File: config.mk
export PLATFORM = ihp-sg13g2
export DESIGN_NAME = spi_fifo_prog
export DESIGN_NICKNAME = d
export VERILOG_FILES = /design/src/rtl/spi_fifo_pkg.sv /design/src/rtl/spi_fifo_ram.sv /design/src/rtl/spi_fifo_prog.sv
export SDC_FILE = /design/constraint.sdc
export NUM_CORES = 1
export LEC_CHECK = 0
export ABC_AREA = 1
export BUFFER_PORTS_ARGS = -buffer_cell sg13g2_buf_4
export CAP_MARGIN = 15
export CORE_UTILIZATION = 54
export CTS_BUF_LIST = sg13g2_buf_4
export DETAILED_ROUTE_END_ITERATION = 16
export GPL_ROUTABILITY_DRIVEN = 0
export PLACE_DENSITY = 0.79
export SLEW_MARGIN = 20
export SYNTH_ARGS = -nofsm -noshare
export SYNTH_HDL_FRONTEND = slang
export SYNTH_SLANG_ARGS = --single-unit
File: constraint.sdc
create_clock -name pclk -period 1.2 [get_ports pclk]
set_input_delay 0.12 -clock pclk [delete_from_list [all_inputs] [get_ports pclk]]
set_output_delay 0.12 -clock pclk [all_outputs]
set_load 0.01 [all_outputs]
File: src/rtl/spi_fifo_pkg.sv
// Shared definitions for the SPI frame FIFO: parameter limits, clog2 and the level-compare helper.
package spi_fifo_pkg;

  localparam int FRAME_MIN = 4;
  localparam int FRAME_MAX = 32;
  localparam int DEPTH_MIN = 2;
  localparam int DEPTH_MAX = 256;

  // Ceiling log2; clog2(1) = 0.
  function automatic int clog2(input int unsigned v);
    int r;
    r = 0;
    for (int i = 0; i < 32; i++) begin
      if ((32'd1 << i) < v) r = i + 1;
    end
    return r;
  endfunction

  // Unsigned "a >= b" on zero-extended operands of any width up to 32 bits.
  function automatic logic level_ge(input logic [31:0] a, input logic [31:0] b);
    return a >= b;
  endfunction

endpackage

File: src/rtl/spi_fifo_ram.sv
// Storage array for the SPI frame FIFO: one write port, asynchronous read, no reset.
module spi_fifo_ram #(
  parameter int W     = 9,
  parameter int DEPTH = 8,
  parameter int PW    = 3
) (
  input  logic          clk_i,
  input  logic          we_i,
  input  logic [PW-1:0] waddr_i,
  input  logic [W-1:0]  wdata_i,
  input  logic [PW-1:0] raddr_i,
  output logic [W-1:0]  rdata_o
);

  logic [W-1:0] mem [DEPTH];

  // NOTE: the array is deliberately not reset; a reset would turn it into flops and adds nothing, since empty hides the contents.
  always_ff @(posedge clk_i) begin
    if (we_i) mem[waddr_i] <= wdata_i;
  end

  assign rdata_o = mem[raddr_i];

endmodule

File: src/rtl/spi_fifo_prog.sv
// Synchronous FIFO, any depth 2..256, with programmable levels and sticky status.
// Optional high-water mark register enabled by defining SPI_FIFO_HWM_EN.
module spi_fifo_prog
  import spi_fifo_pkg::*;
#(
  parameter  int CFG_FRAME_SIZE = 8,
  parameter  int CFG_FIFO_DEPTH = 8,
  localparam int CW = clog2(CFG_FIFO_DEPTH + 1),
  localparam int PW = (clog2(CFG_FIFO_DEPTH) > 1) ? clog2(CFG_FIFO_DEPTH) : 1
) (
  input  logic                      pclk,
  input  logic                      sreset,
  input  logic                      fiforst,
  input  logic [CFG_FRAME_SIZE-1:0] data_in,
  input  logic                      flag_in,
  input  logic                      write_in,
  input  logic                      read_in,
  input  logic [CW-1:0]             afull_level,
  input  logic [CW-1:0]             aempty_level,
  input  logic                      status_clr,
  output logic [CFG_FRAME_SIZE-1:0] data_out,
  output logic                      flag_out,
  output logic                      full_out,
  output logic                      empty_out,
  output logic                      afull_out,
  output logic                      aempty_out,
  output logic                      overflow_out,
  output logic                      underflow_out,
  output logic                      ovf_sticky,
  output logic                      udf_sticky,
  output logic [CW-1:0]             fifo_count,
  output logic [CW-1:0]             hwm_count
);

  if (CFG_FRAME_SIZE < FRAME_MIN || CFG_FRAME_SIZE > FRAME_MAX ||
      CFG_FIFO_DEPTH < DEPTH_MIN || CFG_FIFO_DEPTH > DEPTH_MAX) begin : g_bad_cfg
    $error("spi_fifo_prog: CFG_FRAME_SIZE or CFG_FIFO_DEPTH out of range");
  end

  localparam logic [CW-1:0] DEPTH_C  = CW'(CFG_FIFO_DEPTH);
  localparam logic [PW-1:0] LAST_PTR = PW'(CFG_FIFO_DEPTH - 1);

  logic [CW-1:0] count_q, count_d;
  logic [PW-1:0] wr_ptr_q, wr_ptr_d, rd_ptr_q, rd_ptr_d;
  logic          full_q, empty_q, ovf_q, udf_q;
  logic          rd_acc, wr_acc;
  logic [CFG_FRAME_SIZE:0] rdata;

  // Explicit wrap so non-power-of-two depths cycle through exactly DEPTH slots.
  function automatic logic [PW-1:0] next_ptr(input logic [PW-1:0] p);
    return (p == LAST_PTR) ? '0 : p + PW'(1);
  endfunction

  assign rd_acc        = read_in && (count_q != '0);
  assign wr_acc        = write_in && ((count_q != DEPTH_C) || rd_acc);
  assign overflow_out  = write_in && !wr_acc;
  assign underflow_out = read_in && (count_q == '0);

  always_comb begin
    // NOTE: every output of this block gets a default first, so no path can infer a latch.
    count_d  = count_q;
    wr_ptr_d = wr_ptr_q;
    rd_ptr_d = rd_ptr_q;
    if (fiforst) begin
      count_d  = '0;
      wr_ptr_d = '0;
      rd_ptr_d = '0;
    end else begin
      if (wr_acc) wr_ptr_d = next_ptr(wr_ptr_q);
      if (rd_acc) rd_ptr_d = next_ptr(rd_ptr_q);
      if (wr_acc && !rd_acc) count_d = count_q + CW'(1);
      else if (rd_acc && !wr_acc) count_d = count_q - CW'(1);
    end
  end

  // NOTE: sequential state uses non-blocking assignments so every flop samples pre-edge values.
  always_ff @(posedge pclk) begin
    if (sreset) begin
      count_q  <= '0;
      wr_ptr_q <= '0;
      rd_ptr_q <= '0;
      full_q   <= 1'b0;
      empty_q  <= 1'b1;
      ovf_q    <= 1'b0;
      udf_q    <= 1'b0;
    end else begin
      count_q  <= count_d;
      wr_ptr_q <= wr_ptr_d;
      rd_ptr_q <= rd_ptr_d;
      full_q   <= (count_d == DEPTH_C);
      empty_q  <= (count_d == '0);
      ovf_q    <= overflow_out || (ovf_q && !status_clr);
      udf_q    <= underflow_out || (udf_q && !status_clr);
    end
  end

  spi_fifo_ram #(
    .W     (CFG_FRAME_SIZE + 1),
    .DEPTH (CFG_FIFO_DEPTH),
    .PW    (PW)
  ) u_ram (
    .clk_i   (pclk),
    .we_i    (wr_acc && !fiforst),
    .waddr_i (wr_ptr_q),
    .wdata_i ({flag_in, data_in}),
    .raddr_i (rd_ptr_q),
    .rdata_o (rdata)
  );

  assign data_out   = rdata[CFG_FRAME_SIZE-1:0];
  assign flag_out   = rdata[CFG_FRAME_SIZE] && !empty_q;
  assign full_out   = full_q;
  assign empty_out  = empty_q;
  assign fifo_count = count_q;
  assign ovf_sticky = ovf_q;
  assign udf_sticky = udf_q;
  assign afull_out  = level_ge(32'(count_q), 32'(afull_level));
  assign aempty_out = level_ge(32'(aempty_level), 32'(count_q));

`ifdef SPI_FIFO_HWM_EN
  logic [CW-1:0] hwm_q, hwm_d;

  // A status clear restarts tracking from the occupancy at the time of the clear.
  always_comb begin
    hwm_d = hwm_q;
    if (status_clr) hwm_d = count_q;
    else if (count_d > hwm_q) hwm_d = count_d;
  end

  always_ff @(posedge pclk) begin
    if (sreset) hwm_q <= '0;
    else        hwm_q <= hwm_d;
  end

  assign hwm_count = hwm_q;
`else
  assign hwm_count = '0;
`endif

endmodule
==> run summary, run 1 <==
The flow ran to the end, but the final reports show violations. The checks that failed: fanout limit, setup timing. The CTS buffer count is 17. Setup repair after global routing could not meet its margin everywhere. The endpoint required time on the critical path is 1370 ps. The mapped netlist covers 7942 µm². In this run the cell area measured after placement is 9468 µm². The post-detailed-route DRC marker count is 0, and the number of buffers and inverters on the critical path is 1. Class of the tightest hold or removal check: input port to register. The clock-pin slew on the worst setup and hold paths is 50 ps.

Setup violations remaining at the end of the flow were counted as 78. The number of warnings reported in the yosys synthesis log is 1, and the largest net degree at the start of global routing is 17. The post-synthesis area per instance was 15.54 µm²; the overall routing resource usage was 0.08806. In this run, the number of DRC markers left after iteration 0 of detailed routing was 436. The area growth from synthesis to layout is 37.03%.

The synthesized design contains 89 register bits. The time the final worst path needs with I/O delays and setup works out to 1357 ps. After technology mapping, the gate count stands at 511. In the post-synthesis netlist, the cell with the most instances is sg13g2_o21ai_1. The run gives 10260 µm as the Metal2 wire length.

The final-report max-slew violation count came out at 0. The worst-case clock skew was 5.063 ps; the die height was 156.3 µm. The area of the die is 24420 µm². The effective utilization at floorplan is 0.5603, and the top cell type's share of synthesized area is 0.5490. The cell area power density was 554.0 nW/µm²; the count of distinct cell types in the synthesized netlist was 25. Dividing the detail-routed wire length by the instance count gives 24.32 µm. The slowest stage of the critical path is the sg13g2_dfrbpq_2 cell. Number of I/O port buffers: 43. The highest achievable clock rate is 736.7 MHz. Yosys attributes the largest share of cell area to sg13g2_dfrbpq_1 (55%), sg13g2_o21ai_1 (15%), sg13g2_nand2_1 (8.4%). The HPWL after detailed placement is 11130 µm. The core region area was 14170 µm².

IR analysis of the VDD net gives a maximum drop of 8.671 mV. In the detailed route, the total length drawn on Metal3 is 6172 µm. The floorplan die width works out to 156.3 µm. Pin placement for this block handled 48 I/O pins. The run gives 1530 ps as the signal arrival time at the worst endpoint. The tools report the via count as 4277.

The logs give 1 for the number of max-fanout violations in the final report and 0 for the total congestion overflow after global routing. Grouping stages by cell kind, the critical path spends the most delay in simple AND/OR/NAND/NOR gates. Setup slack on the worst reg-to-reg path comes out at -160 ps.

Proportion of layout cells with a drive suffix above 1: 0.2486. The aggregate negative setup slack was -4420 ps; the number of failing hold endpoints at the final stage was 0. Clock tree root driver cell: sg13g2_buf_4. The number of detailed-route iterations in the first pass was 5; the slew at the pin closest to its max-slew limit was 223.9 ps.

For this design, the sink count on the clock tree is 89. The tools report the portion of the post-synthesis area used by sequential elements as 0.5490. For this design the static power due to leakage is 294.3 nW. The worst setup path is captured at a register. For the total length of routed Metal4 wires, the log shows 1459 µm.

Remaining number of nets flagged by the antenna check after routing: 0. The H-tree was split into 4 levels. Wires add up to 17900 µm. The flow inserted 0 tap cells.

The final worst setup slack was -157.4 ps. The commonest cells after synthesis are sg13g2_o21ai_1 (127), sg13g2_nand2_1 (92), sg13g2_dfrbpq_1 (89), sg13g2_inv_1 (44), sg13g2_nor2_1 (37). The cell repeated most along the worst path is sg13g2_nand3_1. For this run, the leading register cell type out of synthesis is sg13g2_dfrbpq_1. TritonCTS built the clock tree. The ratio of routed vias to standard cells is 5.811, and the number of diodes is 0. Walking the worst path, the cells encountered are nor2_2, nand3_1, nand2_2, nand3_1, nor2b_2, buf_1, nand3_1, nand3_1, nand3_1, nand2_1. The via count of the first global-routing pass is 3934. The longest clock path from root to sink contains 2 buffers.

The worst relative slew slack was 0.9107. Kind of critical path: register to register. At the later pin of the worst-skew pair, clock insertion delay measures 290 ps. The tools report the element type at the critical path start as a register. Of all nets on the critical path, the largest fanout is 3. The final clock period utilization by the worst path was 1.131; the delay of the slowest critical-path stage was 200 ps. The biggest area contributor in the post-synthesis netlist is sg13g2_dfrbpq_1. In the final design database the tool counted 754 nets.

The floorplan has 31 rows. The first global-routing pass estimated 24700 µm of wire. The number of antenna violations at the first check in global routing is 0. Max-cap violations in this run came to 0.

The finished cells cover 10880 µm².
==> area by class of cell <==
cell class,count,area (µm²)
Inverter,49,303.0
Clock inverter,7,38.10
Clock buffer,17,246.8
Fill cell,554,3291
Sequential cell,89,4371
Timing Repair Buffer,142,2119
Multi-Input combinational cell,339,3130
Tie cell,93,675.0
==> cell usage in the layout (no fill, tap or decap), drive strengths merged <==
cell / n
a22oi: 3
nand2: 96
o21ai: 127
buf: 158
nand3b: 1
nor2b: 6
nor3: 7
nand4: 4
tielo: 4
a21oi: 27
nand3: 13
dfrbpq: 89
nor2: 41
nand2b: 4
mux2: 9
dlygate4sd3: 1
nor4: 1
inv: 56
tiehi: 89
==> worst register-to-register path, stage delays in order, from the launching register on <==
cell             delay (ps)
sg13g2_dfrbpq_2         200
sg13g2_nor2_2           110
sg13g2_nand3_1          140
sg13g2_nand2_2           60
sg13g2_nand3_1          160
sg13g2_nor2b_2          110
sg13g2_buf_1            100
sg13g2_nand3_1           90
sg13g2_nand3_1          100
sg13g2_nand3_1          120
sg13g2_nand2_1           50
==> path summary, 6_finish.rpt <==
| kind | endpoint | startpoint | cells past startpoint |
|---|---|---|---|
| max reg2reg | empty_out | fifo_count[1] | 10 |
| max | empty_out | fifo_count[1] | 10 |
| min reg2reg | u_ram.mem[2][5] | u_ram.mem[2][5] | 2 |
| min | udf_sticky | status_clr | 4 |
==> cell families (layout without fill, tap and decap cells) <==
logic type / after synthesis / in the layout / share of synthesized area
flip-flops: 89 / 89 / 0.5490
buffers and inverters: 81 / 215 / 0.07562
AND/OR/NAND/NOR: 173 / 173 / 0.1730
other: 2 / 93 / 0.001828
multiplexers: 9 / 9 / 0.02056
AO/OA/AOI/OAI: 157 / 157 / 0.1800
==> where the power goes <==
part	total, W	internal [W]	switching, W
Sequential	0.00427	0.00421	0.0000629
Combinational	0.000553	0.000258	0.000295
Clock	0.00120	0.000535	0.000666
==> repair_timing <==
action / CTS / global route
hold buffers: 1 / 0
pin swaps: 9 / 17
cloned: 0 / 0
setup buffers: 23 / 27
hold endpoints to repair: 6 / 0
resized for setup: 42 / 90
setup endpoints to repair: 48 / 91
==> layer usage <==
metal   vias up  track usage  share of wire
Metal5        -            0       0.000056
Metal2     1949       0.2470           0.57
Metal3      222       0.1197           0.34
Metal1     2104            -              -
Metal4        2            0          0.082
==> sequential cells by signal, summed over array words and instances, names as in the netlist, named ones only <==
signal,cells
empty_out,1
fifo_count,4
full_out,1
ovf_sticky,1
rd_ptr_q,3
u_ram.mem,72
udf_sticky,1
wr_ptr_q,3
==> through the flow <==
step	cells	total power [W]	setup slack (ps)	utilization	hold WS (ps)
2_1_floorplan	602	0.004585	39.86	-	263.3
3_3_place_gp	667	0.004766	7.664	0.6679	277.5
3_5_place_dp	667	0.004786	-71.35	0.6679	281.1
4_1_cts	715	0.005967	-78.77	0.7152	37.14
5_1_grt	736	0.006225	-255.2	0.7678	32.44
6_report	736	0.006029	-157.4	0.7678	57.34
Note: power is estimated with default switching activity, not from simulation.
==> inputs of run 2 (changes only) <==
--- a/config.mk
+++ b/config.mk
@@ -13,6 +13,7 @@
 export DETAILED_ROUTE_END_ITERATION = 16
 export GPL_ROUTABILITY_DRIVEN = 0
 export PLACE_DENSITY = 0.79
+export SETUP_SLACK_MARGIN = 0.02
 export SLEW_MARGIN = 20
 export SYNTH_ARGS = -nofsm -noshare
 export SYNTH_HDL_FRONTEND = slang
==> run 2 against run 1 <==
  * The run still ends with fanout limit, setup timing unresolved
  * Clock power hardly changed
  * Global-route usage is 0.12 points higher
  * Largest cell class unchanged
  * Combinational power is 2% higher
  * Cell count is 0.54% higher
  * Highest routed layer is now Metal4
  * Register-to-register slack better by 30 ps
  * Flip-flop and latch count stayed put
  * Count of clock-buffer cells in the layout stayed put
  * Worst setup slack better by 5.9 ps
  * First-iteration DRC count is 10% lower
  * Sequential share of layout area is 0.25 points lower
  * Power is 0.18% higher
==> run summary, run 2 (synthesis gave the netlist of run 1 again) <==
The worst relative slew slack is 0.9062 (-0.004473). The library cell used most frequently in the layout, excluding fill and tap cells, is sg13g2_o21ai_1. The via count was 4243 (-0.79%). The cell family contributing the most delay on the critical path is buffers and inverters.

The cell leakage power was 290.7 nW (-1.2%). The register with the most flip-flops in the final layout is u_ram.mem. The tools report the effective utilization at floorplan as 0.5603 (unchanged).

Final-report max-slew violation count: 0 (unchanged). The CTS buffer count is 17 (unchanged), and the slew at the pin closest to its max-slew limit is 235.2 ps (+11.22 ps). The tree is rooted in a sg13g2_buf_4. The worst setup path is launched from a register. The signal arrival time at the worst endpoint is 1230 ps (-300 ps), and the routed wirelength normalized by instance count is 23.96 µm (-1.5%). The number of max-fanout violations in the final report was 1 (unchanged); the worst-case clock skew was 4.796 ps (-0.2669 ps).

The number of antenna violations at the first check in global routing was 0 (unchanged); the number of DRC markers after the initial detailed-route iteration was 392 (-10%). The run gives 4 (-1) as the number of detailed-route iterations in the first pass. The kind of critical path was register to primary output. The tools report the overall routed net length as 17730 µm (-0.94%). The global-route wire length before repair is 24980 µm (+1.1%). The peak fanout along the critical path was 7 (+4). The delay of the slowest critical-path stage is 210 ps (about the same), and the aggregate negative setup slack is -4015 ps (+405.1 ps). The top-level I/O count is 48 (unchanged).

The slowest stage of the critical path belongs to the cell sg13g2_dfrbpq_2. The logs give 3979 (+1.1%) for the via count of the first global-routing pass and -151.5 ps (+5.901 ps) for the final worst setup slack. The tools report the total number of placement rows as 31 (unchanged). Setup repair after global routing could not meet its margin everywhere.

The tools report the number of nets in the finished design as 758 (+0.53%). The logs give 14170 µm² (unchanged) for the core region area and 290 ps (about the same) for the worst-skew pair later-pin latency. The tools report the maximum clock insertion buffer count as 2 (unchanged). Remaining number of nets flagged by the antenna check after routing: 0 (unchanged). Leaving out fill and tap cells, the most frequent cells in the layout are sg13g2_o21ai_1 (127), sg13g2_tiehi (89), sg13g2_dfrbpq_1 (83).

The tools report the number of diodes as 0 (unchanged). The kind of end point of the critical path was a primary output. Number of flip-flops under the largest register name: 72 (unchanged). The time the final worst path needs with I/O delays and setup works out to 1352 ps (-5.901 ps).

Cell area power density: 551.5 nW/µm² (-0.45%). The run gives 0 (unchanged) as the total congestion overflow after global routing. The tools report the number of failing hold endpoints at the final stage as 0 (unchanged). The die height was 156.3 µm (unchanged); the proportion of layout cells with a drive suffix above 1 was 0.2486 (about the same).

The sink count of the clock tree came out at 89 (unchanged). The max-capacitance violation count is 0 (unchanged). Number of I/O port buffers: 43 (unchanged). The class of the tightest hold or removal check was input port to register.

The final reports fail on fanout limit, setup timing. The tools report the highest achievable clock rate as 739.9 MHz (+0.44%). The run gives 24420 µm² (unchanged) as the area of the die.

The run gives 9.965 mV (+15%) as the worst supply voltage drop on vdd. Floorplan die width: 156.3 µm (unchanged). The number of buffers and inverters on the critical path is 4 (+3). The clock-pin slew on the worst setup and hold paths came out at 50 ps (about the same). The logs give 0.08925 (+0.001189) for the overall routing resource usage and 11130 µm (unchanged) for the total half-perimeter wirelength after legalization and detailed placement. The run gives 549 (-0.90%) as the count of filler cells inserted in the layout.

Traced cell by cell, the critical path runs through inv_4, buf_4, buf_8, a21oi_1, o21ai_1, o21ai_1, mux2_1, buf_4. The ratio of routed vias to standard cells works out to 5.734 (-1.3%). TritonCTS built the clock tree. Count of endpoints failing setup in the final report: 71 (-9.0%). The run finished, with violations left. Endpoint required time on the critical path: 1080 ps (-290 ps).

Post-synthesis to final-layout area growth: 37.90%. The placement-stage worst setup slack came out at -71.35 ps (unchanged). The final clock period utilization by the worst path was 1.126 (-0.004917).

The largest net degree at the start of global routing came out at 17 (unchanged). The post-detailed-route DRC marker count was 0 (unchanged). For the count of H-tree levels built during CTS, the log shows 4 (unchanged). The tools report the well tap count as 0 (unchanged).
## run 2: what timing repair did
| action | in CTS | in global routing |
|---|---|---|
| resized for setup | 51 | 86 |
| hold endpoints to repair | 6 | 0 |
| pin swaps | 10 | 26 |
| setup buffers | 25 | 28 |
| setup endpoints to repair | 64 | 92 |
| hold buffers | 1 | 0 |
## run 2: metal layers
layer	up-vias	routed length, µm	track usage
Metal1	2117	-	-
Metal2	1915	10240	0.2513
Metal3	211	6175	0.1191
Metal4	0	1308	0.001867
Metal5	-	0	0
## run 2: worst paths after layout
kind                                       from         endpoint  slack [ps]  cells after the start
worst max-delay path                   register      data_out[2]        -150                      8
worst min-delay path                 status_clr       udf_sticky          60                      4
worst max register to register    fifo_count[1]        empty_out        -130                     10
worst min register to register  u_ram.mem[2][5]  u_ram.mem[2][5]         290                      2
## run 2: final cells by class
cell class / instances / area (µm²) / share of cell area
Sequential cell: 89 / 4371 / 0.3991
Clock inverter: 7 / 38.10 / 0.003479
Inverter: 49 / 313.9 / 0.02866
Timing Repair Buffer: 146 / 2166 / 0.1978
Tie cell: 93 / 675.0 / 0.06163
Multi-Input combinational cell: 339 / 3141 / 0.2868
Clock buffer: 17 / 246.8 / 0.02253
## run 2: stage by stage
| stage | hold slack (ps) | util | total power, W | std cells | instance area, µm² |
|---|---|---|---|---|---|
| finish | 56.77 | 0.7727 | 0.006040 | 740 | 10950 |
| global route | 32.94 | 0.7727 | 0.006243 | 740 | 10950 |
| CTS | 37.14 | 0.7183 | 0.005971 | 715 | 10180 |
| detailed placement | 281.1 | 0.6679 | 0.004786 | 667 | 9468 |
| global placement | 277.5 | 0.6679 | 0.004766 | 667 | 9468 |
| floorplan | 263.3 | - | 0.004585 | 602 | 8602 |
## run 2: worst min-delay path: stages
cell	delay, ps
sg13g2_buf_4	60
sg13g2_inv_1	40
sg13g2_a21oi_1	60
sg13g2_nor2_1	30
## run 2: power breakdown
group	total [W]	internal (W)	switching [W]
Clock	0.00120	0.000535	0.000668
Sequential	0.00427	0.00421	0.0000630
Combinational	0.000562	0.000264	0.000298
Total	0.00604	0.00501	0.00103
==> inputs of run 3 (changes only) <==
--- a/config.mk
+++ b/config.mk
@@ -17,4 +17,5 @@
 export SLEW_MARGIN = 20
 export SYNTH_ARGS = -nofsm -noshare
 export SYNTH_HDL_FRONTEND = slang
+export SYNTH_HIERARCHICAL = 1
 export SYNTH_SLANG_ARGS = --single-unit
==> run 3 against run 2 <==
  * The run still ends with fanout limit, setup timing unresolved
  * Maximum frequency is 2.6% higher
  * Critical path depth is 5 higher
  * Clock power hardly changed
  * Critical endpoint is now empty_out
==> run summary, run 3 <==
The top cell type's share of synthesized area is 0.5050 (-0.04401). The count of filler cells inserted in the layout came out at 659 (+20%). Yosys attributes the largest share of cell area to sg13g2_dfrbpq_1 (51%), sg13g2_nand2_1 (16%), sg13g2_o21ai_1 (7.3%). The class of the tightest hold or removal check is input port to register. The number of flip-flops under the largest register name was 72 (unchanged); the post-synthesis cell area was 8343 µm² (+5.0%). Signal arrival time at the worst endpoint: 1490 ps (+260 ps). Overall routing resource usage: 0.08563 (-0.003621). The peak fanout along the critical path is 4 (-3). The floorplan die width works out to 159.3 µm (+1.9%). By count the netlist is led by sg13g2_nand2_1 (186), sg13g2_dfrbpq_1 (86), sg13g2_inv_1 (74), sg13g2_o21ai_1 (67), sg13g2_nor2_1 (35).

The routed wirelength normalized by instance count is 20.80 µm (-13%), and the time the final worst path needs with I/O delays and setup is 1318 ps (-33.68 ps). Worst-case clock skew: 10.77 ps (+5.977 ps). The clock tree root driver cell is sg13g2_buf_4. The via count is 4328 (+2.0%), and the aggregate negative setup slack is -2493 ps (+1522 ps).

The worst setup path is launched from a register. The count of H-tree levels built during CTS is 4 (unchanged). The tools report the maximum clock insertion buffer count as 2 (unchanged). Portion of the post-synthesis area used by sequential elements: 0.5050 (-0.04401). The post-detailed-route DRC marker count is 0 (unchanged), and the ratio of routed vias to standard cells is 5.317 (-7.3%). From synthesis to final layout, the design area changed by 34.06%. The tools report the count of distinct cell types in the synthesized netlist as 25 (unchanged). The final worst setup slack is -117.9 ps (+33.69 ps).

The final clock period utilization by the worst path works out to 1.098 (-0.02807). The tools report the effective utilization at floorplan as 0.5569 (-0.003364). In the layout the commonest cells are sg13g2_nand2_1 (145), sg13g2_tiehi (86), sg13g2_dfrbpq_1 (82).

For the worst slack on hold paths, the log shows 49.76 ps (-7.012 ps). Top-level I/O count: 48 (unchanged). The number of detailed-route iterations in the first pass is 5 (+1). For the via count of the first global-routing pass, the log shows 4095 (+2.9%).

The run finished, with violations left. Walking the worst path, the cells encountered are nor2_2, buf_1, nand2_2, nor2b_2, nor2b_2, nand3_1, nor2b_2, buf_1, nand3_1, nand3_1, buf_1, nand3_1, nand2_1. Die height: 159.3 µm (+1.9%). Among all cell types in the netlist, the one instantiated most often is sg13g2_nand2_1. The number of DRC markers after the initial detailed-route iteration came out at 293 (-25%). The worst supply voltage drop on vdd was 9.097 mV (-8.7%); the largest net degree at the start of global routing was 17 (unchanged).

The area of the die came out at 25370 µm² (+3.9%). The worst setup path is captured at a register. The worst setup path is of the register to register kind. The slowest stage of the critical path is the sg13g2_dfrbpq_2 cell. The tools report the cell count after synthesis as 598 (+17%). The logs give 0 (unchanged) for the number of diodes and 25500 µm (+2.1%) for the global-route wire length before repair. The most frequent standard cell in the layout excluding fill and tap cells is sg13g2_nand2_1. In this design, the largest share of critical-path delay is due to simple AND/OR/NAND/NOR gates. The count of endpoints failing setup in the final report came out at 56 (-21%). The register with the most flip-flops in the final layout is u_ram/mem. The tools report the cell leakage power as 321.5 nW (+11%).

Sink count of the clock tree: 86 (-3.4%). The total length of routed Metal4 wires came out at 701 µm (-46%). The total number of placement rows is 32 (+3.2%), and the cell area power density is 536.2 nW/µm² (-2.8%). The clock-pin slew on the worst setup and hold paths is 50 ps (about the same), and the total congestion overflow after global routing is 0 (unchanged). The number of antenna violations at the first check in global routing was 0 (unchanged). The proportion of layout cells with a drive suffix above 1 works out to 0.2543 (+0.005651).

The number of max-fanout violations in the final report is 1 (unchanged). The worst-skew pair later-pin latency was 290 ps (about the same). The final reports fail on fanout limit, setup timing. The number of synthesized register bits is 86 (-3.4%), and the placement-stage worst setup slack is -36.75 ps (+34.60 ps).

For the highest achievable clock rate, the log shows 758.8 MHz (+2.6%). The post-synthesis area per instance was 13.95 µm² (-10%); the max-capacitance violation count was 0 (unchanged). The tools report the final-report max-slew violation count as 0 (unchanged). The delay of the slowest critical-path stage was 220 ps (about the same); the number of warnings reported in the yosys synthesis log was 4 (+3). The tools report the remaining number of nets flagged by the antenna check after routing as 0 (unchanged). TritonCTS built the clock tree. The cell repeated most along the worst path was sg13g2_nand3_1.

The tools report the core region area as 14980 µm² (+5.7%). The number of buffers and inverters on the critical path came out at 3 (-1). For the number of nets in the finished design, the log shows 829 (+9.4%). Setup repair after global routing could not meet its margin everywhere.

The number of I/O port buffers came out at 43 (unchanged). The slew at the pin closest to its max-slew limit is 233.3 ps (-1.898 ps). The tools report the endpoint required time on the critical path as 1370 ps (+290 ps).

Predominant post-synthesis flop cell: sg13g2_dfrbpq_1. The run gives 0.9070 (about the same) as the worst relative slew slack. The run gives 0 (unchanged) as the number of failing hold endpoints at the final stage. The total Metal3 wirelength after detailed routing was 6867 µm (+11%). The overall routed net length was 16930 µm (-4.5%); the total half-perimeter wirelength after legalization and detailed placement was 11630 µm (+4.5%). The well tap count was 0 (unchanged).

The cell accounting for the most synthesized area was sg13g2_dfrbpq_1. The Metal2 wire length is 9364 µm (-8.6%). The run gives 17 (unchanged) as the CTS buffer count.
run 3: changes by cell type after synthesis, moves of 13 or more:
| cell | previous run | this run |
|---|---|---|
| sg13g2_o21ai_1 | 127 | 67 |
| sg13g2_inv_1 | 44 | 74 |
| sg13g2_nand2b_1 | 4 | 22 |
| sg13g2_nor2b_1 | 3 | 16 |
| sg13g2_nand3_1 | 13 | 28 |
| sg13g2_nand2_1 | 92 | 186 |
run 3: final timing paths:
check                       start         endpoint  slack [ps]  cells after the start
setup / recovery    fifo_count[1]        empty_out        -120                     13
hold reg to reg   u_ram/mem[4][6]  u_ram/mem[4][6]         290                      2
hold / removal         status_clr       ovf_sticky          50                      4
setup reg to reg    fifo_count[1]        empty_out        -120                     13
run 3: cell type report:
cell class / count / area (µm²) / share of cell area
clock buffers: 17 / 246.8 / 0.02206
flip-flops and latches: 86 / 4220 / 0.3774
tie cells: 90 / 653.2 / 0.05840
repair buffers: 126 / 1920 / 0.1716
clock inverters: 10 / 54.43 / 0.004867
multi-input cells: 407 / 3627 / 0.3243
inverters: 78 / 462.7 / 0.04137
run 3: routing by layer:
layer / vias up / GRT usage / part of all wire
Metal3: 145 / 0.1283 / 0.41
Metal4: 0 / 0.001244 / 0.041
Metal1: 2262 / - / -
Metal5: - / 0 / 0
Metal2: 1921 / 0.2249 / 0.55
run 3: what timing repair did:
item                                    in CTS  in global routing
pin swaps                                   25                 38
setup buffers                               11                 26
resized for setup                           75                 99
endpoints found under the setup margin      70                 83
hold endpoints to repair                     5                  0
hold buffers                                 1                  0
run 3: metrics by stage:
stage | utilization | area (µm²) | cells | total power [W]
6_report | 0.7466 | 11180 | 814 | 0.005997
5_1_grt | 0.7466 | 11180 | 814 | 0.006215
4_1_cts | 0.6985 | 10460 | 789 | 0.005926
3_5_place_dp | 0.6450 | 9662 | 750 | 0.004696
3_3_place_gp | 0.6450 | 9662 | 750 | 0.004678
2_1_floorplan | - | 8974 | 685 | 0.004490
run 3: cell families after synthesis:
kind of cell / count (synthesis) / share of synthesized area
simple gates: 313 / 0.2975
buf+inv: 102 / 0.09178
compound gates: 93 / 0.1013
flops: 86 / 0.5050
other cells: 3 / 0.002610
xor+xnor: 1 / 0.001740
run 3: power breakdown:
part	switching, W	internal, W
Clock	0.000666	0.000542
Sequential	0.0000632	0.00408
Combinational	0.000333	0.000312
Total	0.00106	0.00493
run 3: tightest hold or removal path, stage by stage:
cell            delay (ps)
sg13g2_buf_4            60
sg13g2_inv_1            40
sg13g2_nand2_1          40
sg13g2_a21oi_1          50
